<file path="config.mk">
export PLATFORM = asap7
export DESIGN_NAME = issue_scoreboard_flat
export DESIGN_NICKNAME = d
export VERILOG_FILES = /design/src/rtl/issue_scoreboard_pkg.sv /design/src/rtl/issue_scoreboard_if.sv /design/src/rtl/issue_scoreboard_reg_pending_file.sv /design/src/rtl/issue_scoreboard.sv /design/src/flat_wrapper.sv
export SDC_FILE = /design/constraint.sdc
export NUM_CORES = 1
export LEC_CHECK = 0
export BUFFER_PORTS_ARGS = -buffer_cell BUFx3_ASAP7_75t_R
export CAP_MARGIN = 40
export CORE_MARGIN = 1
export CORE_UTILIZATION = 61
export CORNER = BC
export DETAILED_ROUTE_END_ITERATION = 8
export GPL_TIMING_DRIVEN = 0
export HOLD_SLACK_MARGIN = 12.0
export PLACE_DENSITY = 0.94
export REMOVE_ABC_BUFFERS = 1
export SLEW_MARGIN = 20
export SYNTH_ARGS = -nofsm -noshare
export SYNTH_HDL_FRONTEND = slang
export SYNTH_HIERARCHICAL = 1
export SYNTH_MINIMUM_KEEP_SIZE = 0
export SYNTH_SLANG_ARGS = --single-unit
</file>
<file path="constraint.sdc">
# times in ps, capacitances in fF
create_clock -name clk -period 990 [get_ports clk]
set_clock_uncertainty 10 [all_clocks]
set_input_delay 99 -clock clk [delete_from_list [all_inputs] [get_ports clk]]
set_output_delay 99 -clock clk [all_outputs]
set_load 2 [all_outputs]
</file>
<file path="src/rtl/issue_scoreboard_pkg.sv">
// Shared widths, issued-instruction bundle and a one-hot helper for the issue scoreboard.
package issue_scoreboard_pkg;

    localparam int unsigned REG_NUM_W    = 5;
    localparam int unsigned NUM_REGS     = 32;
    localparam int unsigned INSTR_W      = 32;
    localparam int unsigned NUM_SRCS     = 3;
    localparam int unsigned FILE_COUNT_W = 6;
    localparam int unsigned COUNT_W      = 7;

    typedef struct packed {
        logic [INSTR_W-1:0]   instruction;
        logic [REG_NUM_W-1:0] out_reg_num;
        logic                 out_general_reg;
        logic                 out_float_reg;
    } iss_bundle_t;

    // One-hot mask of a register index, or all-zero when not enabled.
    function automatic logic [NUM_REGS-1:0] reg_onehot(input logic en, input logic [REG_NUM_W-1:0] num);
        logic [NUM_REGS-1:0] mask;
        mask = '0;
        if (en) begin
            mask[num] = 1'b1;
        end
        return mask;
    endfunction

endpackage

</file>
<file path="src/rtl/issue_scoreboard_if.sv">
// Decoder-side, issue-side, writeback and status signals of the issue scoreboard.
// master: the environment driving the scoreboard; slave: the scoreboard itself.
interface issue_scoreboard_if;
    import issue_scoreboard_pkg::*;

    logic                                dec_valid;
    logic                                dec_ready;
    logic [INSTR_W-1:0]                  dec_instruction;
    logic [NUM_SRCS-1:0][REG_NUM_W-1:0]  dec_in_reg_num;
    logic [REG_NUM_W-1:0]                dec_out_reg_num;
    logic                                dec_out_general_reg;
    logic                                dec_out_float_reg;

    logic                                iss_valid;
    logic                                iss_ready;
    logic [INSTR_W-1:0]                  iss_instruction;
    logic [REG_NUM_W-1:0]                iss_out_reg_num;
    logic                                iss_out_general_reg;
    logic                                iss_out_float_reg;

    logic                                wb_gen_en;
    logic [REG_NUM_W-1:0]                wb_gen_num;
    logic                                wb_float_en;
    logic [REG_NUM_W-1:0]                wb_float_num;

    logic                                flush;
    logic [COUNT_W-1:0]                  pending_count;

    modport master (
        output dec_valid, dec_instruction, dec_in_reg_num, dec_out_reg_num,
               dec_out_general_reg, dec_out_float_reg,
        output iss_ready,
        output wb_gen_en, wb_gen_num, wb_float_en, wb_float_num,
        output flush,
        input  dec_ready,
        input  iss_valid, iss_instruction, iss_out_reg_num, iss_out_general_reg, iss_out_float_reg,
        input  pending_count
    );

    modport slave (
        input  dec_valid, dec_instruction, dec_in_reg_num, dec_out_reg_num,
               dec_out_general_reg, dec_out_float_reg,
        input  iss_ready,
        input  wb_gen_en, wb_gen_num, wb_float_en, wb_float_num,
        input  flush,
        output dec_ready,
        output iss_valid, iss_instruction, iss_out_reg_num, iss_out_general_reg, iss_out_float_reg,
        output pending_count
    );

endinterface

</file>
<file path="src/rtl/issue_scoreboard_reg_pending_file.sv">
// Pending-bit vector for one register file: set/clear, three source lookups,
// one destination lookup and the population count of next-cycle state.
// Optional: ISSUE_SCOREBOARD_WB_BYPASS_EN makes lookups see same-cycle clears.
module reg_pending_file
    import issue_scoreboard_pkg::*;
#(
    parameter bit ZERO_HARDWIRED = 1'b0
) (
    input  logic                               clk,
    input  logic                               rst,
    input  logic                               clr_all,
    input  logic                               set_en,
    input  logic [REG_NUM_W-1:0]               set_num,
    input  logic                               clr_en,
    input  logic [REG_NUM_W-1:0]               clr_num,
    input  logic [NUM_SRCS-1:0][REG_NUM_W-1:0] src_num,
    input  logic [REG_NUM_W-1:0]               dst_num,
    output logic [NUM_SRCS-1:0]                src_pend_c,
    output logic                               dst_pend_c,
    output logic [FILE_COUNT_W-1:0]            count_next_c
);

    localparam logic [NUM_REGS-1:0] KEEP_MASK = ZERO_HARDWIRED ? ~NUM_REGS'(1) : '1;

    logic [NUM_REGS-1:0] pend;
    logic [NUM_REGS-1:0] pend_next;
    logic [NUM_REGS-1:0] set_mask;
    logic [NUM_REGS-1:0] clr_mask;
    logic [NUM_REGS-1:0] view;

    assign set_mask = reg_onehot(set_en, set_num) & KEEP_MASK;
    assign clr_mask = reg_onehot(clr_en, clr_num);

    // Next state: flush clears everything, otherwise a set beats a same-cycle clear.
    always_comb begin
        pend_next = ((pend & ~clr_mask) | set_mask) & KEEP_MASK;
        if (clr_all) begin
            pend_next = '0;
        end
    end

    // Pending vector register.
    always_ff @(posedge clk) begin
        if (rst) begin
            pend <= '0;
        end else begin
            pend <= pend_next;
        end
    end

`ifdef ISSUE_SCOREBOARD_WB_BYPASS_EN
    assign view = pend & ~clr_mask;
`else
    assign view = pend;
`endif

    // Hazard lookups against the (optionally bypassed) pending view.
    always_comb begin
        src_pend_c = '0;
        for (int i = 0; i < int'(NUM_SRCS); i++) begin
            src_pend_c[i] = view[src_num[i]];
        end
        dst_pend_c = view[dst_num];
    end

    // Population count of the state this file will hold next cycle.
    always_comb begin
        count_next_c = '0;
        for (int i = 0; i < int'(NUM_REGS); i++) begin
            count_next_c = count_next_c + FILE_COUNT_W'(pend_next[i]);
        end
    end

endmodule

</file>
<file path="src/rtl/issue_scoreboard.sv">
// Issue stage: holds decoded instructions back on register hazards and presents
// them through a one-entry valid/ready register. General r0 is never pending.
// Optional: ISSUE_SCOREBOARD_WB_BYPASS_EN lets a writeback release a stall in the same cycle.
module issue_scoreboard
    import issue_scoreboard_pkg::*;
(
    input logic               clk,
    input logic               rst,
    issue_scoreboard_if.slave bus
);

    logic [NUM_SRCS-1:0]     gen_src_pend;
    logic [NUM_SRCS-1:0]     flt_src_pend;
    logic                    gen_dst_pend;
    logic                    flt_dst_pend;
    logic [FILE_COUNT_W-1:0] gen_count_next;
    logic [FILE_COUNT_W-1:0] flt_count_next;
    logic                    hazard_c;
    logic                    ready_c;
    logic                    accept_c;
    logic                    iss_valid_q;
    iss_bundle_t             iss_q;
    logic [COUNT_W-1:0]      count_q;

    reg_pending_file #(.ZERO_HARDWIRED(1'b1)) u_gen_file (
        .clk          (clk),
        .rst          (rst),
        .clr_all      (bus.flush),
        .set_en       (accept_c && bus.dec_out_general_reg),
        .set_num      (bus.dec_out_reg_num),
        .clr_en       (bus.wb_gen_en),
        .clr_num      (bus.wb_gen_num),
        .src_num      (bus.dec_in_reg_num),
        .dst_num      (bus.dec_out_reg_num),
        .src_pend_c   (gen_src_pend),
        .dst_pend_c   (gen_dst_pend),
        .count_next_c (gen_count_next)
    );

    reg_pending_file #(.ZERO_HARDWIRED(1'b0)) u_float_file (
        .clk          (clk),
        .rst          (rst),
        .clr_all      (bus.flush),
        .set_en       (accept_c && bus.dec_out_float_reg),
        .set_num      (bus.dec_out_reg_num),
        .clr_en       (bus.wb_float_en),
        .clr_num      (bus.wb_float_num),
        .src_num      (bus.dec_in_reg_num),
        .dst_num      (bus.dec_out_reg_num),
        .src_pend_c   (flt_src_pend),
        .dst_pend_c   (flt_dst_pend),
        .count_next_c (flt_count_next)
    );

    // Conservative hazard: any source pending in either file, or destination pending in its target file.
    always_comb begin
        hazard_c = (|gen_src_pend) || (|flt_src_pend)
                || (bus.dec_out_general_reg && gen_dst_pend)
                || (bus.dec_out_float_reg && flt_dst_pend);
        ready_c  = (!iss_valid_q || bus.iss_ready) && !hazard_c && !bus.flush;
        accept_c = bus.dec_valid && ready_c;
    end

    // One-entry issue register; flush discards it, fields hold while stalled.
    always_ff @(posedge clk) begin
        if (rst || bus.flush) begin
            iss_valid_q <= 1'b0;
            iss_q       <= '0;
        end else if (accept_c) begin
            iss_valid_q           <= 1'b1;
            iss_q.instruction     <= bus.dec_instruction;
            iss_q.out_reg_num     <= bus.dec_out_reg_num;
            iss_q.out_general_reg <= bus.dec_out_general_reg;
            iss_q.out_float_reg   <= bus.dec_out_float_reg;
        end else if (bus.iss_ready) begin
            iss_valid_q <= 1'b0;
        end
    end

    // Registered count of pending bits across both files.
    always_ff @(posedge clk) begin
        if (rst) begin
            count_q <= '0;
        end else begin
            count_q <= COUNT_W'(gen_count_next) + COUNT_W'(flt_count_next);
        end
    end

    assign bus.dec_ready           = ready_c;
    assign bus.iss_valid           = iss_valid_q;
    assign bus.iss_instruction     = iss_q.instruction;
    assign bus.iss_out_reg_num     = iss_q.out_reg_num;
    assign bus.iss_out_general_reg = iss_q.out_general_reg;
    assign bus.iss_out_float_reg   = iss_q.out_float_reg;
    assign bus.pending_count       = count_q;

endmodule

</file>
<file path="src/flat_wrapper.sv">
// flat-port wrapper written by rule: the top's interface ports become plain ports
module issue_scoreboard_flat import issue_scoreboard_pkg::*;
  (clk, rst, bus_dec_valid, bus_dec_instruction, bus_dec_in_reg_num, bus_dec_out_reg_num, bus_dec_out_general_reg, bus_dec_out_float_reg, bus_iss_ready, bus_wb_gen_en, bus_wb_gen_num, bus_wb_float_en, bus_wb_float_num, bus_flush, bus_dec_ready, bus_iss_valid, bus_iss_instruction, bus_iss_out_reg_num, bus_iss_out_general_reg, bus_iss_out_float_reg, bus_pending_count);
  issue_scoreboard_if bus_i ();
  input logic clk;
  input logic rst;
  input wire logic [$bits(bus_i.dec_valid)-1:0] bus_dec_valid;
  input wire logic [$bits(bus_i.dec_instruction)-1:0] bus_dec_instruction;
  input wire logic [$bits(bus_i.dec_in_reg_num)-1:0] bus_dec_in_reg_num;
  input wire logic [$bits(bus_i.dec_out_reg_num)-1:0] bus_dec_out_reg_num;
  input wire logic [$bits(bus_i.dec_out_general_reg)-1:0] bus_dec_out_general_reg;
  input wire logic [$bits(bus_i.dec_out_float_reg)-1:0] bus_dec_out_float_reg;
  input wire logic [$bits(bus_i.iss_ready)-1:0] bus_iss_ready;
  input wire logic [$bits(bus_i.wb_gen_en)-1:0] bus_wb_gen_en;
  input wire logic [$bits(bus_i.wb_gen_num)-1:0] bus_wb_gen_num;
  input wire logic [$bits(bus_i.wb_float_en)-1:0] bus_wb_float_en;
  input wire logic [$bits(bus_i.wb_float_num)-1:0] bus_wb_float_num;
  input wire logic [$bits(bus_i.flush)-1:0] bus_flush;
  output wire logic [$bits(bus_i.dec_ready)-1:0] bus_dec_ready;
  output wire logic [$bits(bus_i.iss_valid)-1:0] bus_iss_valid;
  output wire logic [$bits(bus_i.iss_instruction)-1:0] bus_iss_instruction;
  output wire logic [$bits(bus_i.iss_out_reg_num)-1:0] bus_iss_out_reg_num;
  output wire logic [$bits(bus_i.iss_out_general_reg)-1:0] bus_iss_out_general_reg;
  output wire logic [$bits(bus_i.iss_out_float_reg)-1:0] bus_iss_out_float_reg;
  output wire logic [$bits(bus_i.pending_count)-1:0] bus_pending_count;
  assign bus_i.dec_valid = bus_dec_valid;
  assign bus_i.dec_instruction = bus_dec_instruction;
  assign bus_i.dec_in_reg_num = bus_dec_in_reg_num;
  assign bus_i.dec_out_reg_num = bus_dec_out_reg_num;
  assign bus_i.dec_out_general_reg = bus_dec_out_general_reg;
  assign bus_i.dec_out_float_reg = bus_dec_out_float_reg;
  assign bus_i.iss_ready = bus_iss_ready;
  assign bus_i.wb_gen_en = bus_wb_gen_en;
  assign bus_i.wb_gen_num = bus_wb_gen_num;
  assign bus_i.wb_float_en = bus_wb_float_en;
  assign bus_i.wb_float_num = bus_wb_float_num;
  assign bus_i.flush = bus_flush;
  assign bus_dec_ready = bus_i.dec_ready;
  assign bus_iss_valid = bus_i.iss_valid;
  assign bus_iss_instruction = bus_i.iss_instruction;
  assign bus_iss_out_reg_num = bus_i.iss_out_reg_num;
  assign bus_iss_out_general_reg = bus_i.iss_out_general_reg;
  assign bus_iss_out_float_reg = bus_i.iss_out_float_reg;
  assign bus_pending_count = bus_i.pending_count;
  issue_scoreboard u_core (.clk(clk), .rst(rst), .bus(bus_i));
endmodule
</file>
<file path="asap7_excerpts/config.mk">
# Some lines of asap7/config.mk
# The design's config.mk overrides what is set with ?=.
export DONT_USE_CELLS          = *x1p*_ASAP7* *xp*_ASAP7*
export DONT_USE_CELLS          += SDF* ICG*
export IO_PLACER_H             ?= M4
export IO_PLACER_V             ?= M5
export MIN_ROUTING_LAYER       ?= M2
export MIN_CLK_ROUTING_LAYER   ?= M4
export MAX_ROUTING_LAYER       ?= M7
</file>
<file path="asap7_excerpts/tech.lef">
# Some lines of asap7/lef/asap7_tech_1x_201209.lef
LAYER M1
  TYPE ROUTING ;
  DIRECTION VERTICAL ;
  PITCH 0.036 ;
  WIDTH 0.018 ;
END M1
LAYER M2
  TYPE ROUTING ;
  DIRECTION HORIZONTAL ;
  WIDTH 0.018 ;
  PITCH 0.045 0.036 ;
END M2
LAYER M3
  TYPE ROUTING ;
  DIRECTION VERTICAL ;
  PITCH 0.036 ;
  WIDTH 0.018 ;
END M3
LAYER M4
  TYPE ROUTING ;
  DIRECTION HORIZONTAL ;
  PITCH 0.048 ;
  WIDTH 0.024 ;
END M4
LAYER M5
  TYPE ROUTING ;
  DIRECTION VERTICAL ;
  PITCH 0.048 ;
  WIDTH 0.024 ;
END M5
LAYER M6
  TYPE ROUTING ;
  DIRECTION HORIZONTAL ;
  PITCH 0.064 ;
  WIDTH 0.032 ;
END M6
LAYER M7
  TYPE ROUTING ;
  DIRECTION VERTICAL ;
  PITCH 0.064 ;
  WIDTH 0.032 ;
  TYPE ROUTING ;
  DIRECTION VERTICAL ;
END M7
# Some lines of asap7/lef/asap7sc7p5t_28_R_1x_220121a.lef
SITE asap7sc7p5t
  CLASS CORE ;
  SIZE 0.054 BY 0.270 ;
END asap7sc7p5t
</file>
<file path="asap7_excerpts/setRC.tcl">
# Some lines of asap7/setRC.tcl
# Resistance in kohm and capacitance in fF, per um of wire. Final timing uses extracted values instead.
set_layer_rc -layer M2 -resistance 4.62311E-02 -capacitance 1.84542E-01
set_layer_rc -layer M3 -resistance 3.63251E-02 -capacitance 1.53955E-01
set_layer_rc -layer M4 -resistance 2.03083E-02 -capacitance 1.89434E-01
set_layer_rc -layer M5 -resistance 1.93005E-02 -capacitance 1.71593E-01
set_layer_rc -layer M6 -resistance 1.18619E-02 -capacitance 1.76146E-01
set_layer_rc -layer M7 -resistance 1.25311E-02 -capacitance 1.47030E-01
set_wire_rc -signal -resistance 3.23151E-02 -capacitance 1.73323E-01
set_wire_rc -clock -resistance 5.13971E-02 -capacitance 1.44549E-01
</file>
<file path="asap7_excerpts/cells.lib">
/* An excerpt, not the whole library; the values are those that the flow read. Cells: for some kinds
   of gate, the type with the most total area after synthesis of run 1. It also covers part of the
   worst setup path after synthesis of run 1. Some of that path's arcs have their delay table, with
   only the index points near the path's slews and loads. Where several tables fit an arc's edges,
   the slowest sets its delay; tables that set no delay on this path are left out. All files have
   the units and conditions of the first. Other cells, attributes and tables are omitted. */
/* asap7/lib/NLDM/asap7sc7p5t_INVBUF_RVT_FF_nldm_220122.lib.gz */
library (asap7sc7p5t_INVBUF_RVT_FF_nldm_211120) {
  delay_model : table_lookup;
  capacitive_load_unit (1,ff);
  leakage_power_unit : "1pW";
  time_unit : "1ps";
  voltage_unit : "1V";
  nom_temperature : 0;
  nom_voltage : 0.77;
  operating_conditions (PVT_0P77V_0C) {
    process : 1;
    temperature : 0;
    voltage : 0.77;
  }
  lu_table_template (delay_template_7x7_x1) {
    variable_1 : input_net_transition;
    variable_2 : total_output_net_capacitance;
  }
  cell (BUFx12f_ASAP7_75t_R) {
    area : 0.26244;
    pin (Y) {
      direction : output;
      function : "A";
      max_capacitance : 368.64;
      timing () {
        related_pin : "A";
        timing_sense : positive_unate;
        timing_type : combinational;
        cell_rise (delay_template_7x7_x1) {
          index_1 ("5, 10");
          index_2 ("5.76, 11.52");
          values ( \
            "11.7695, 13.6289", \
            "13.2901, 15.1454" \
          );
        }
      }
    }
    pin (A) {
      direction : input;
      capacitance : 2.60175;
    }
  }
  cell (INVx1_ASAP7_75t_R) {
    area : 0.04374;
    leakage_power () {
      value : 32.6162;
    }
    pin (Y) {
      direction : output;
      function : "!A";
      max_capacitance : 46.08;
      timing () {
        related_pin : "A";
        timing_sense : negative_unate;
        timing_type : combinational;
        cell_rise (delay_template_7x7_x1) {
          index_1 ("10, 20, 40");
          index_2 ("1.44, 2.88");
          values ( \
            "8.77241, 12.5882", \
            "11.5546, 16.0743", \
            "15.3862, 21.4407" \
          );
        }
      }
    }
    pin (A) {
      direction : input;
      capacitance : 0.683716;
    }
  }
}
/* asap7/lib/NLDM/asap7sc7p5t_OA_RVT_FF_nldm_211120.lib.gz */
library (asap7sc7p5t_OA_RVT_FF_nldm_211120) {
  cell (OA211x2_ASAP7_75t_R) {
    area : 0.11664;
    leakage_power () {
      value : 109.87;
    }
    pin (Y) {
      direction : output;
      function : "(A1 * B * C) + (A2 * B * C)";
      max_capacitance : 92.16;
    }
    pin (A1) {
      direction : input;
      capacitance : 0.541166;
    }
    pin (A2) {
      direction : input;
      capacitance : 0.570419;
    }
    pin (B) {
      direction : input;
      capacitance : 0.437017;
    }
    pin (C) {
      direction : input;
      capacitance : 0.447261;
    }
  }
}
/* asap7/lib/NLDM/asap7sc7p5t_SIMPLE_RVT_FF_nldm_211120.lib.gz */
library (asap7sc7p5t_SIMPLE_RVT_FF_nldm_250407) {
  lu_table_template (delay_template_7x7) {
    variable_1 : input_net_transition;
    variable_2 : total_output_net_capacitance;
  }
  cell (NAND2x1_ASAP7_75t_R) {
    area : 0.08748;
    cell_leakage_power : 73.0228;
    leakage_power () {
      value : 73.0228;
    }
    pin (Y) {
      direction : output;
      function : "(!A) + (!B)";
      max_capacitance : 46.08;
    }
    pin (A) {
      direction : input;
      capacitance : 1.07898;
    }
    pin (B) {
      direction : input;
      capacitance : 1.08055;
    }
  }
  cell (NOR2x1_ASAP7_75t_R) {
    area : 0.08748;
    pin (Y) {
      direction : output;
      function : "(!A * !B)";
      max_capacitance : 46.08;
      timing () {
        related_pin : "B";
        timing_sense : negative_unate;
        timing_type : combinational;
        cell_rise (delay_template_7x7) {
          index_1 ("20, 40");
          index_2 ("0.72, 1.44, 2.88");
          values ( \
            "9.11875, 11.9025, 16.3684", \
            "11.4874, 15.1058, 20.9371" \
          );
        }
      }
    }
    pin (A) {
      direction : input;
      capacitance : 1.08944;
    }
    pin (B) {
      direction : input;
      capacitance : 1.10419;
    }
  }
  cell (OR3x1_ASAP7_75t_R) {
    area : 0.08748;
    pin (Y) {
      direction : output;
      function : "(A) + (B) + (C)";
      max_capacitance : 46.08;
      timing () {
        related_pin : "C";
        timing_sense : positive_unate;
        timing_type : combinational;
        cell_fall (delay_template_7x7) {
          index_1 ("5, 10");
          index_2 ("0.72, 1.44, 2.88");
          values ( \
            "19.7481, 22.3152, 26.5745", \
            "20.6325, 23.1986, 27.4568" \
          );
        }
      }
    }
    pin (A) {
      direction : input;
      capacitance : 0.653695;
    }
    pin (B) {
      direction : input;
      capacitance : 0.613187;
    }
    pin (C) {
      direction : input;
      capacitance : 0.646268;
    }
  }
  cell (XNOR2x2_ASAP7_75t_R) {
    area : 0.16038;
    pin (Y) {
      direction : output;
      function : "(A * B) + (!A * !B)";
      max_capacitance : 92.16;
      timing () {
        related_pin : "B";
        timing_sense : negative_unate;
        timing_type : combinational;
        when : "!A";
        cell_fall (delay_template_7x7) {
          index_1 ("5, 10");
          index_2 ("1.44, 2.88, 5.76");
          values ( \
            "24.56, 27.1547, 31.4057", \
            "25.7601, 28.3497, 32.6001" \
          );
        }
      }
    }
    pin (A) {
      direction : input;
      capacitance : 1.08224;
    }
    pin (B) {
      direction : input;
      capacitance : 1.01434;
    }
  }
}
/* asap7/lib/NLDM/asap7sc7p5t_SEQ_RVT_FF_nldm_220123.lib */
library (asap7sc7p5t_SEQ_RVT_FF_nldm_220123) {
  cell (DFFHQNx1_ASAP7_75t_R) {
    area : 0.2916;
    leakage_power () {
      value : 150.698;
    }
    pin (QN) {
      direction : output;
      function : "IQN";
      max_capacitance : 46.08;
    }
    pin (CLK) {
      direction : input;
      capacitance : 0.52201;
    }
    pin (D) {
      direction : input;
      capacitance : 0.62135;
    }
    ff (IQN,IQNN) {
      clocked_on : "CLK";
      next_state : "!D";
    }
  }
}
</file>
The excerpt's cells in the synthesized netlist of run 1 --
Cells by type:
- DFFHQNx1 | count 110, total area 32.076 sq um
- OA211x2 | count 135, total area 15.746 sq um
- NAND2x1 | count 125, total area 10.935 sq um
- INVx1 | count 234, total area 10.235 sq um
- OR3x1 | count 111, total area 9.710 sq um
- NOR2x1 | count 82, total area 7.173 sq um
- XNOR2x2 | count 13, total area 2.085 sq um
- BUFx12f | count 7, total area 1.837 sq um
- other types (31) | count 481, total area 54.048 sq um
- all cells | count 1298, total area 143.846 sq um

Slew, load and delay along the worst setup path after synthesis of run 1 --
OpenSTA, ideal clock, no wires.
Start of the path: kind in2reg, input arrival 99.0 ps
Arc by arc:
- BUFx12f | pins A to Y, transitions rise to rise, input slew 0.0 ps, fanout 10, load 10.79 fF, arc delay 11.9 ps, output arrival 110.9 ps
- NAND2x1 | pins B to Y, transitions rise to fall, input slew 9.9 ps, fanout 1, load 0.44 fF, arc delay 5.5 ps, output arrival 116.4 ps
- OA211x2 | pins C to Y, transitions fall to fall, input slew 8.6 ps, fanout 1, load 0.65 fF, arc delay 26.6 ps, output arrival 143.0 ps
- OR3x1 | pins C to Y, transitions fall to fall, input slew 9.2 ps, fanout 1, load 0.51 fF, arc delay 19.8 ps, output arrival 162.8 ps
- AO33x2 | pins B2 to Y, transitions fall to fall, input slew 7.5 ps, fanout 1, load 0.64 fF, arc delay 27.4 ps, output arrival 190.1 ps
- OR3x2 | pins C to Y, transitions fall to fall, input slew 9.2 ps, fanout 1, load 0.63 fF, arc delay 23.5 ps, output arrival 213.7 ps
- OR4x1 | pins D to Y, transitions fall to fall, input slew 8.0 ps, fanout 1, load 0.52 fF, arc delay 25.2 ps, output arrival 238.8 ps
- OR5x1 | pins D to Y, transitions fall to fall, input slew 8.9 ps, fanout 3, load 3.01 fF, arc delay 40.4 ps, output arrival 279.3 ps
- NOR2x1 | pins B to Y, transitions fall to rise, input slew 23.2 ps, fanout 3, load 1.73 fF, arc delay 13.4 ps, output arrival 292.7 ps
- BUFx2 | pins A to Y, transitions rise to rise, input slew 17.4 ps, fanout 10, load 5.84 fF, arc delay 22.9 ps, output arrival 315.5 ps
- AND2x2 | pins B to Y, transitions rise to rise, input slew 20.3 ps, fanout 6, load 3.90 fF, arc delay 22.8 ps, output arrival 338.3 ps
- INVx1 | pins A to Y, transitions rise to fall, input slew 15.8 ps, fanout 4, load 2.61 fF, arc delay 12.4 ps, output arrival 350.7 ps
- [14 not listed]
- INVx1 | pins A to Y, transitions fall to rise, input slew 21.5 ps, fanout 1, load 1.65 fF, arc delay 12.5 ps, output arrival 651.1 ps
- FAx1 | pins CI to SN, transitions rise to rise, input slew 15.4 ps, fanout 2, load 1.97 fF, arc delay 43.6 ps, output arrival 694.7 ps
- NOR2x1 | pins A to Y, transitions rise to fall, input slew 46.9 ps, fanout 1, load 1.65 fF, arc delay 18.5 ps, output arrival 713.2 ps
- FAx1 | pins CI to CON, transitions fall to rise, input slew 20.8 ps, fanout 2, load 1.34 fF, arc delay 21.6 ps, output arrival 734.7 ps
- INVx1 | pins A to Y, transitions rise to fall, input slew 32.9 ps, fanout 1, load 2.04 fF, arc delay 14.2 ps, output arrival 748.9 ps
- FAx1 | pins A to CON, transitions fall to rise, input slew 17.5 ps, fanout 2, load 1.68 fF, arc delay 22.3 ps, output arrival 771.2 ps
- XOR2x2 | pins B to Y, transitions rise to rise, input slew 35.8 ps, fanout 1, load 1.01 fF, arc delay 31.1 ps, output arrival 802.3 ps
- XNOR2x2 | pins B to Y, transitions rise to fall, input slew 8.3 ps, fanout 4, load 3.23 fF, arc delay 28.5 ps, output arrival 830.7 ps
- AO221x1 | pins A2 to Y, transitions fall to fall, input slew 13.0 ps, fanout 1, load 0.43 fF, arc delay 21.6 ps, output arrival 852.4 ps
- OA211x2 | pins B to Y, transitions fall to fall, input slew 7.4 ps, fanout 1, load 1.08 fF, arc delay 25.6 ps, output arrival 878.0 ps
- XNOR2x2 | pins A to Y, transitions fall to rise, input slew 10.4 ps, fanout 1, load 0.58 fF, arc delay 20.6 ps, output arrival 898.6 ps
- AND2x2 | pins B to Y, transitions rise to rise, input slew 6.4 ps, fanout 1, load 0.62 fF, arc delay 13.5 ps, output arrival 912.1 ps
End of the path: data arrival time 912.1 ps, required time 965.0 ps, path slack 52.8 ps

==> metrics.md, run 1 <==
| Metric | Value |
|---|---|
| FF-to-FF setup slack | `71 ps` |
| Final Hold Viols | `0` |
| Port-buffer cells | `118` |
| Core ar. | `231 µm²` |
| Number of clock sinks | `110` |
| CP Data Required Time | `1024 ps` |
| Via count | `11800` |
| Die Width | `17.4 µm` |
| Syn avg cell area | `0.111 µm²` |
| Commonest non-fill, non-tap cell in the layout | `INVx1` |
| Crit path max-delay cell type | `FAx1` |
| CTS buffer count | `9` |
| Tmin final | `969 ps` |
| Clk root buf | `BUFx4` |
| Worst reg2reg startpoint | `u_core/u_float_file/pend[6]` |
| Startpoint Class | `input port` |
| Max-slew headroom | `48.4%` |
| Depth of the most critical reg-to-reg path | `33` |
| Tightest Pin Transition | `165 ps` |
| Power consumption | `347 µW` |
| Final #Nets | `1492` |
| # setup viols final | `0` |
| Initial core utilization | `62.3%` |
| Post-route DRC | `0` |
| Critical path type | `input port to register` |
| Vias per cell | `7.94` |
| Hold Path Sink | `u_core/bus.iss_out_reg_num[0]` |
| Clock Tree Buf Depth | `2` |
| CTS tree | `done` |
| F_max | `1030 MHz` |
| Synth-to-layout area growth | `7.58%` |
| WHS Path Cells | `2` |
| Routed Wire Length | `3310 µm` |
| Worst Path Arrival | `1004 ps` |
| Pleak | `112 nW` |
| First-pass GRT wire length | `5160 µm` |
| Number of max-capacitance violations reported | `0` |
| Seq/Total Area, Yosys | `22.3%` |
| Power per standard cell area | `2250 nW/µm²` |
| Post-Syn Instances | `1298` |
| GPL Wtd Cong | `0.649` |
| Filler cell count in the final layout | `1109` |
| GRT Total Usage | `12.9%` |
| Nature of the critical path endpoint | `register` |
| Site Rows | `56` |
| HPWL after DPL | `2590 µm` |
| Pin count of the biggest net entering global routing | `60` |
| I/O pin count | `119` |
| Post-synth cell types | `39` |
| CP peak stage delay | `54 ps` |
| Die H | `17.4 µm` |
| Commonest non-fill, non-tap cells in the layout | `233 x INVx1, 135 x OA211x2, 125 x NAND2x1` |
| Peak fanout along the critical path | `53` |
| Hold Crit Class | `register to register` |
| Vias in the first global route | `10800` |
| Synth warnings | `35` |
| Top FF cell, synth | `DFFHQNx1` |
| FF-to-FF End | `u_core/bus.pending_count[5]` |
| Crit path top cell by count | `FAx1` |
| Pre-antenna DRT Iters | `4` |
| H-Tree Level Count | `3` |
| Slew Viols, Final | `0` |
| Crit path buf inv count | `8` |
| Hold Path Origin | `u_core/bus.iss_out_reg_num[0]` |
| Count of state elements after synthesis | `110` |
| Hold slack | `42.5 ps` |
| Wire per inst | `2.22 µm` |
| Share of layout cells above drive strength 1 | `32.7%` |
| Die area | `301 µm²` |
| Async SR Flop Fraction | `0%` |
| Final period util | `97.9%` |
| GRT overflow | `0` |
| Cell Area, Synth | `144 µm²` |
| VDD IR max | `0.909 mV` |
| Iter 0 DRT Violations | `406` |
| Crit path max-delay family | `adder cells` |
| Status | `finished clean` |
| Ant diodes | `0` |
| Fin util | `67.0%` |
| Antenna-violating nets left | `0` |
| CTS clk-pin slew, worst paths | `25 ps` |
| Clock network latency to the later pin of the worst-skew pair | `53 ps` |
layout make-up:
type	count	area (µm²)	area share [%]
clock buffers	13	1.78	1.15
clock inverters	3	0.262	0.170
inverters	235	10.3	6.66
multi-input cells	882	94.2	60.9
flip-flops and latches	110	32.1	20.7
well taps	112	3.27	2.11
tie cells	1	0.0437	0.0283
repair buffers	132	12.8	8.29
per-layer routing:
layer / GRT usage (%) / routed length, µm
M2: 29.0 / 1070
M3: 27.4 / 1660
M4: 2.87 / 458
M5: 3.46 / 113
M6: 0 / 0
M7: 0.0942 / 2
worst max path at each step:
stage | start | end | slack (ps) | cells past startpoint
floorplan | bus_dec_in_reg_num[7] | u_core/bus.pending_count[5] | -74 | 34
global placement | bus_dec_in_reg_num[11] | u_core/bus.pending_count[5] | -248 | 35
detailed placement | bus_dec_in_reg_num[11] | u_core/bus.pending_count[5] | -140 | 32
CTS | bus_dec_in_reg_num[6] | u_core/bus.pending_count[5] | 13 | 34
global route | bus_dec_out_reg_num[1] | u_core/bus.pending_count[5] | -1 | 36
finish | bus_dec_out_reg_num[1] | u_core/bus.pending_count[5] | 21 | 35
worst register-to-register path, delay by kind of cell, from the launching register on:
| family | cells | stage delay (ps) |
|---|---|---|
| AO/OA/AOI/OAI | 5 | 131 |
| XOR/XNOR | 3 | 83 |
| buffers and inverters | 6 | 88 |
| flip-flops | 1 | 57 |
| adder cells (fa/ha/maj) | 8 | 290 |
| AND/OR/NAND/NOR | 11 | 256 |
cells in the mapped netlist, types with 4 or more instances:
| cell | instances | area (µm²) |
|---|---|---|
| AND2x2 | 59 | 5.16 |
| AND3x1 | 39 | 3.41 |
| AND4x1 | 18 | 1.84 |
| AND4x2 | 4 | 0.467 |
| AND5x1 | 5 | 0.583 |
| AO21x1 | 76 | 6.65 |
| AO222x2 | 5 | 0.875 |
| AO33x2 | 4 | 0.583 |
| AOI21x1 | 30 | 3.50 |
| AOI22x1 | 6 | 0.875 |
| BUFx12f | 7 | 1.84 |
| BUFx2 | 38 | 2.77 |
| BUFx3 | 17 | 1.49 |
| BUFx6f | 8 | 1.17 |
| DFFHQNx1 | 110 | 32.1 |
| FAx1 | 50 | 10.2 |
| INVx1 | 234 | 10.2 |
| MAJx2 | 7 | 0.919 |
| NAND2x1 | 125 | 10.9 |
| NOR2x1 | 82 | 7.17 |
| NOR3x1 | 7 | 1.12 |
| OA211x2 | 135 | 15.7 |
| OA21x2 | 16 | 1.63 |
| OA22x2 | 16 | 2.33 |
| OR2x2 | 22 | 1.92 |
| OR3x1 | 111 | 9.71 |
| OR3x2 | 4 | 0.408 |
| OR4x1 | 15 | 1.53 |
| OR5x1 | 11 | 1.28 |
| XNOR2x2 | 13 | 2.08 |
| XOR2x2 | 10 | 1.60 |
timing repair:
action                                  in CTS  in global routing
endpoints found under the setup margin       5                  2
setup buffers                                3                  4
gates resized for setup                      7                  9
pin swaps                                    3                  7
hold buffers                                 0                  0
gates cloned                                 1                  0
endpoints found under the hold margin        0                  0
power by group:
group          switching, mW  internal (mW)  total [mW]  leakage [nW]
Clock                 0.0590         0.0479       0.107          1.70
Combinational         0.0421         0.0312      0.0734          92.2
Sequential          0.000176          0.167       0.167          18.1
Total                  0.101          0.246       0.347           112
kinds of logic (layout without fill, tap and decap cells):
kind of cell	count (synthesis)	count (layout)	share of synthesized area [%]
xor gates and xnor gates	23	23	2.56
buffers and inverters	306	383	12.3
DFF	110	110	22.3
other	1	1	0.0304
AOI/OAI and AO/OA	298	298	23.3
adders and majority gates	57	57	7.73
and+or+nand+nor	503	504	31.8
metrics by stage:
stage / std cells / worst slack, ps / instance area, µm² / TNS [ps]
2_1_floorplan: 1227 / -74.3 / 136 / -241
3_3_place_gp: 1457 / -248 / 150 / -1315
3_5_place_dp: 1464 / -140 / 152 / -611
4_1_cts: 1484 / 12.7 / 154 / 0
5_1_grt: 1488 / -1.39 / 155 / -1.39
6_report: 1488 / 20.8 / 155 / 0
No activity file was read; power rests on OpenSTA's default activity.
==> inputs of run 2 (changes only) <==
CORE_UTILIZATION = 52   (was 61)
PLACE_DENSITY = 0.84   (was 0.94)
==> run 2 against run 1 <==
Non-clock buffer count grew 7. Maximum frequency about the same. Total power rose by 2.6%. Routed wire length increased by 1.6%. Critical path depth up 1. Core utilization fell by 9.7 points. Via count grew 0.11%. Global-route usage fell by 1.6 points. Final area increased by 0.99%. Sequential power about the same. Combinational power increased by 0.7%. Clock power increased by 8%. Critical path type unchanged. Critical endpoint unchanged.
==> metrics.md, run 2 (synthesis gave the netlist of run 1 again) <==
| Metric | Value |
|---|---|
| Final period util | `97.9% (about the same)` |
| Via count | `11800 (+0.11%)` |
| Share of layout cells above drive strength 1 | `33.1% (+0.41 points)` |
| Hold Crit Class | `register to register` |
| Iter 0 DRT Violations | `336 (-17%)` |
| Final Hold Viols | `0 (unchanged)` |
| Max-slew headroom | `49.4% (+0.92 points)` |
| Nature of the critical path endpoint | `register` |
| Pleak | `114 nW (+1.5%)` |
| Area after DPL | `152 µm² (+0.12%)` |
| Crit path max-delay cell type | `FAx1` |
| Final #Nets | `1499 (+0.47%)` |
| Routed Wire Length | `3360 µm (+1.6%)` |
| Commonest non-fill, non-tap cells in the layout | `233 x INVx1, 135 x OA211x2, 127 x BUFx3` |
| HPWL after DPL | `2590 µm (about the same)` |
| Vias per cell | `7.86 (-1.0%)` |
| Power per standard cell area | `2280 nW/µm² (+1.6%)` |
| Initial core utilization | `52.7% (-9.6 points)` |
| Final Instance Area | `156 µm² (+0.99%)` |
| H-Tree Level Count | `3 (unchanged)` |
| Clock Tree Buf Depth | `2 (unchanged)` |
| Core ar. | `273 µm² (+18%)` |
| Wire per inst | `2.23 µm (+0.46%)` |
| Placed insts | `1474 (+0.68%)` |
| Vias in the first global route | `10500 (-3.0%)` |
| F_max | `1030 MHz (about the same)` |
| Pin count of the biggest net entering global routing | `60 (unchanged)` |
| M2 Wirelength | `1210 µm (+13%)` |
| Tmin final | `970 ps (+0.402 ps)` |
| Slew Viols, Final | `0 (unchanged)` |
| Worst Path Arrival | `1005 ps (about the same)` |
| M4 routed WL | `430 µm (-6.1%)` |
| M3 WL | `1630 µm (-2.0%)` |
| Crit path top cell by count | `FAx1` |
| I/O pin count | `119 (unchanged)` |
| First-pass GRT wire length | `5140 µm (-0.29%)` |
| Antenna-violating nets left | `0 (unchanged)` |
| Status | `finished clean` |
| Number of max-capacitance violations reported | `0 (unchanged)` |
| VDD IR max | `1.78 mV (+96%)` |
| Tightest Pin Transition | `162 ps (-2.93 ps)` |
| # setup viols final | `0 (unchanged)` |
| Ant diodes | `0 (unchanged)` |
| Power consumption | `357 µW (+2.6%)` |
| Pre-antenna DRT Iters | `4 (unchanged)` |
| Commonest non-fill, non-tap cell in the layout | `INVx1` |
| Post-route DRC | `0 (unchanged)` |
| CP peak stage delay | `55 ps (about the same)` |
| Synth-to-layout area growth | `8.65%` |
| GRT overflow | `0 (unchanged)` |
| Die Width | `18.6 µm (+7.4%)` |
| CTS buffer count | `9 (unchanged)` |
| CTS clk-pin slew, worst paths | `25 ps (about the same)` |
| Site Rows | `61 (+8.9%)` |
| Die area | `347 µm² (+15%)` |
| Setup TNS | `0 ps (unchanged)` |
| Peak fanout along the critical path | `59 (+11%)` |
| GRT Total Usage | `11.3% (-1.6 points)` |
| Die H | `18.6 µm (+7.4%)` |
| CTS tree | `done` |
| Fin util | `57.2% (-9.7 points)` |
| Critical path type | `input port to register` |
| Startpoint Class | `input port` |
| Clock network latency to the later pin of the worst-skew pair | `53 ps (about the same)` |
| CP Data Required Time | `1025 ps (about the same)` |
| GPL Wtd Cong | `0.636 (-2.1%)` |
| Layout Cells excl Fill | `1505 (+1.1%)` |
| Number of clock sinks | `110 (unchanged)` |
| Hold-fix buffers, CTS | `0 (unchanged)` |
| Port-buffer cells | `118 (unchanged)` |
| Clk root buf | `BUFx4` |
[run 2: path summary, 6_finish.rpt]
check | startpoint | end | slack, ps | cells past startpoint
max | bus_dec_in_reg_num[11] | u_core/bus.pending_count[5] | 20 | 36
max reg2reg | u_core/u_float_file/pend[6] | u_core/bus.pending_count[5] | 61 | 36
min | u_core/bus.iss_out_reg_num[2] | u_core/bus.iss_out_reg_num[2] | 43 | 2
min reg2reg | u_core/bus.iss_out_reg_num[2] | u_core/bus.iss_out_reg_num[2] | 43 | 2
[run 2: critical path, delay by kind of cell]
kind,cells,cell delay (ps)
adder cells (fa/ha/maj),9,305
AND/OR/NAND/NOR,10,222
AO/OA/AOI/OAI,6,158
buffers and inverters,9,139
XOR/XNOR,2,44
[run 2: through the flow]
| stage | hold slack (ps) | worst slack [ps] |
|---|---|---|
| 4_1_cts | 42.8 | 3.32 |
| 3_3_place_gp | 41.4 | -254 |
| 5_1_grt | 44.3 | -2.13 |
| 6_report | 42.7 | 20.4 |
| 2_1_floorplan | 42.2 | -74.3 |
| 3_5_place_dp | 41.7 | -164 |
[run 2: cell type report]
class	instances	area (µm²)
Fill cell	1392	117
Multi-Input combinational cell	882	94.3
Sequential cell	110	32.1
Timing Repair Buffer	139	13.5
Inverter	235	10.3
Tap cell	122	3.56
Clock buffer	12	1.82
Clock inverter	4	0.685
Tie cell	1	0.0437
[run 2: report_power, final]
part	switching (mW)	internal [mW]
sequential	0.000179	0.167
combinational	0.0423	0.0315
clock	0.0624	0.0532
[run 2: layer usage]
| metal | vias up | global-route usage [%] | part of all wire (%) |
|---|---|---|---|
| M1 | 4437 | - | - |
| M2 | 6255 | 26.7 | 36 |
| M3 | 1039 | 23.3 | 48 |
| M4 | 95 | 2.64 | 13 |
| M5 | 2 | 2.42 | 2.8 |
| M6 | 0 | 0 | 0 |
| M7 | - | 0 | 0 |
[run 2: repair_timing]
action,in CTS,in global routing
gates cloned,1,1
pin swaps,7,12
gates resized for setup,16,6
setup endpoints to repair,6,4
setup buffers,6,7
==> inputs of run 3 (changes only) <==
BUFFER_PORTS_ARGS = -buffer_cell BUFx2_ASAP7_75t_R   (was -buffer_cell BUFx3_ASAP7_75t_R)
==> run 3 against run 2 <==
Global-route usage shrank 0.098 points. Register-to-register slack gained 26 ps. First-iteration DRC count is 13% higher. Sequential share of layout area rose by 0.35 points. Combinational power is 4.1% lower. Critical path type unchanged. Critical endpoint unchanged. Largest power group unchanged.
==> metrics.md, run 3 (synthesis gave the netlist of run 1 again) <==
| Metric | Value |
|---|---|
| Status | `finished clean` |
| Final period util | `97.5% (-0.45 points)` |
| H-Tree Level Count | `3 (unchanged)` |
| Area after DPL | `151 µm² (-0.91%)` |
| Vias per cell | `7.78 (-1.0%)` |
| CTS clk-pin slew, worst paths | `25 ps (about the same)` |
| F_max | `1040 MHz (+0.46%)` |
| Die area | `347 µm² (unchanged)` |
| CTS buffer count | `9 (unchanged)` |
| # setup viols final | `0 (unchanged)` |
| M2 Wirelength | `1200 µm (-0.50%)` |
| Vias in the first global route | `10400 (-0.32%)` |
| Clk root buf | `BUFx4` |
| M3 WL | `1610 µm (-1.4%)` |
| Critical path type | `input port to register` |
| Clock network latency to the later pin of the worst-skew pair | `53 ps (about the same)` |
| Port-buffer cells | `118 (unchanged)` |
| Tightest Pin Transition | `176 ps (+14.0 ps)` |
| Iter 0 DRT Violations | `379 (+13%)` |
| CP Data Required Time | `1024 ps (about the same)` |
| Worst Path Arrival | `999 ps (-6 ps)` |
| Hold slack | `42.2 ps (-0.435 ps)` |
| Fin util | `56.3% (-0.96 points)` |
| Crit path top cell by count | `FAx1` |
| RSZ-0062 raised after global routing | `no` |
| Initial core utilization | `52.7% (unchanged)` |
| CTS tree | `done` |
| GRT overflow | `0 (unchanged)` |
| Commonest non-fill, non-tap cell in the layout | `INVx1` |
| Final #Nets | `1490 (-0.60%)` |
| Power per standard cell area | `2220 nW/µm² (-2.8%)` |
| Peak fanout along the critical path | `67 (+14%)` |
| VDD IR max | `1.32 mV (-26%)` |
| Via count | `11600 (-1.6%)` |
| Uppermost layer routed | `M6` |
| Max-slew headroom | `45.0% (-4.4 points)` |
| Startpoint Class | `input port` |
| Final Instance Area | `154 µm² (-1.7%)` |
| Hold-fix buffers, CTS | `0 (unchanged)` |
| Site Rows | `61 (unchanged)` |
| DP Worst Slack | `-171 ps (-6.15 ps)` |
| Commonest non-fill, non-tap cells in the layout | `233 x INVx1, 135 x OA211x2, 125 x NAND2x1` |
| M4 routed WL | `408 µm (-5.1%)` |
| Pleak | `109 nW (-4.5%)` |
| Die H | `18.6 µm (unchanged)` |
| Ant diodes | `0 (unchanged)` |
| CP peak stage delay | `55 ps (about the same)` |
| Antenna-violating nets left | `0 (unchanged)` |
| Routed Wire Length | `3300 µm (-1.7%)` |
| Share of layout cells above drive strength 1 | `32.6% (-0.51 points)` |
| Final Hold Viols | `0 (unchanged)` |
| Tmin final | `965 ps (-4.48 ps)` |
| Setup TNS | `0 ps (unchanged)` |
| Wire per inst | `2.21 µm (-1.1%)` |
| Synth-to-layout area growth | `6.83%` |
| Core ar. | `273 µm² (unchanged)` |
| Final worst-path setup slack | `24.9 ps (+4.48 ps)` |
| Clock Tree Buf Depth | `2 (unchanged)` |
| Slew Viols, Final | `0 (unchanged)` |
| HPWL after DPL | `2590 µm (+0.14%)` |
| I/O pin count | `119 (unchanged)` |
| Die Width | `18.6 µm (unchanged)` |
| Crit path max-delay cell type | `FAx1` |
| GRT Total Usage | `11.2% (-0.098 points)` |
| Hold Crit Class | `register to register` |
| Post-route DRC | `0 (unchanged)` |
| Pin count of the biggest net entering global routing | `60 (unchanged)` |
| Nature of the critical path endpoint | `register` |
| Number of max-capacitance violations reported | `0 (unchanged)` |
| Pre-antenna DRT Iters | `4 (unchanged)` |
| Number of clock sinks | `110 (unchanged)` |
| First-pass GRT wire length | `5110 µm (-0.64%)` |
| GPL Wtd Cong | `0.617 (-3.0%)` |
run 3: cell types whose count changed in the layout (fill, tap and decap cells not counted), moves of 3 or more:
cell,change
BUFx3,-120
BUFx2,+114
BUFx6f,-6
BUFx4f,+3
run 3: through the flow:
step,std cells,power [mW]
final,1496,0.341
after global routing,1496,0.348
after CTS,1494,0.340
after detailed placement,1474,0.244
after global placement,1467,0.242
after floorplan,1227,0.211
run 3: per-layer routing:
| layer | up-vias | GRT usage (%) |
|---|---|---|
| M2 | 6206 | 26.9 |
| M4 | 87 | 2.36 |
| M6 | 0 | 0 |
| M3 | 925 | 23.1 |
| M1 | 4419 | - |
| M7 | - | 0 |
| M5 | 2 | 2.29 |
run 3: layout make-up:
type | instances | area, µm²
Inverter | 235 | 10.3
Clock buffer | 11 | 1.39
Fill cell | 1384 | 119
Clock inverter | 5 | 1.18
Multi-Input combinational cell | 882 | 94.2
Timing Repair Buffer | 130 | 10.9
Tie cell | 1 | 0.0437
Sequential cell | 110 | 32.1
Tap cell | 122 | 3.56
run 3: what timing repair did:
action	CTS	global route
resized for setup	9	6
setup buffers	3	3
setup endpoints to repair	6	1
gates cloned	1	0
pin swaps	4	10
run 3: critical path: cells and delay by family:
| kind | cells | cell delay, ps |
|---|---|---|
| compound gates | 5 | 142 |
| xor+xnor | 3 | 81 |
| fa+ha+maj | 8 | 293 |
| buf+inv | 8 | 124 |
| simple gates | 10 | 219 |
run 3: final timing paths:
kind | start | end | slack (ps) | cells after the start
setup / recovery | bus_dec_out_reg_num[1] | u_core/bus.pending_count[5] | 25 | 34
hold / removal | u_core/bus.iss_instruction[2] | u_core/bus.iss_instruction[2] | 42 | 2
setup reg to reg | u_core/u_float_file/pend[2] | u_core/bus.pending_count[5] | 87 | 33
hold reg to reg | u_core/bus.iss_instruction[2] | u_core/bus.iss_instruction[2] | 42 | 2
run 3: power breakdown:
group          internal, mW  switching, mW  total [mW]  leakage [nW]
clock network        0.0405         0.0622       0.103          1.59
registers             0.167       0.000179       0.167          18.1
logic                0.0290         0.0418      0.0709          88.9
total                 0.236          0.104       0.341           109
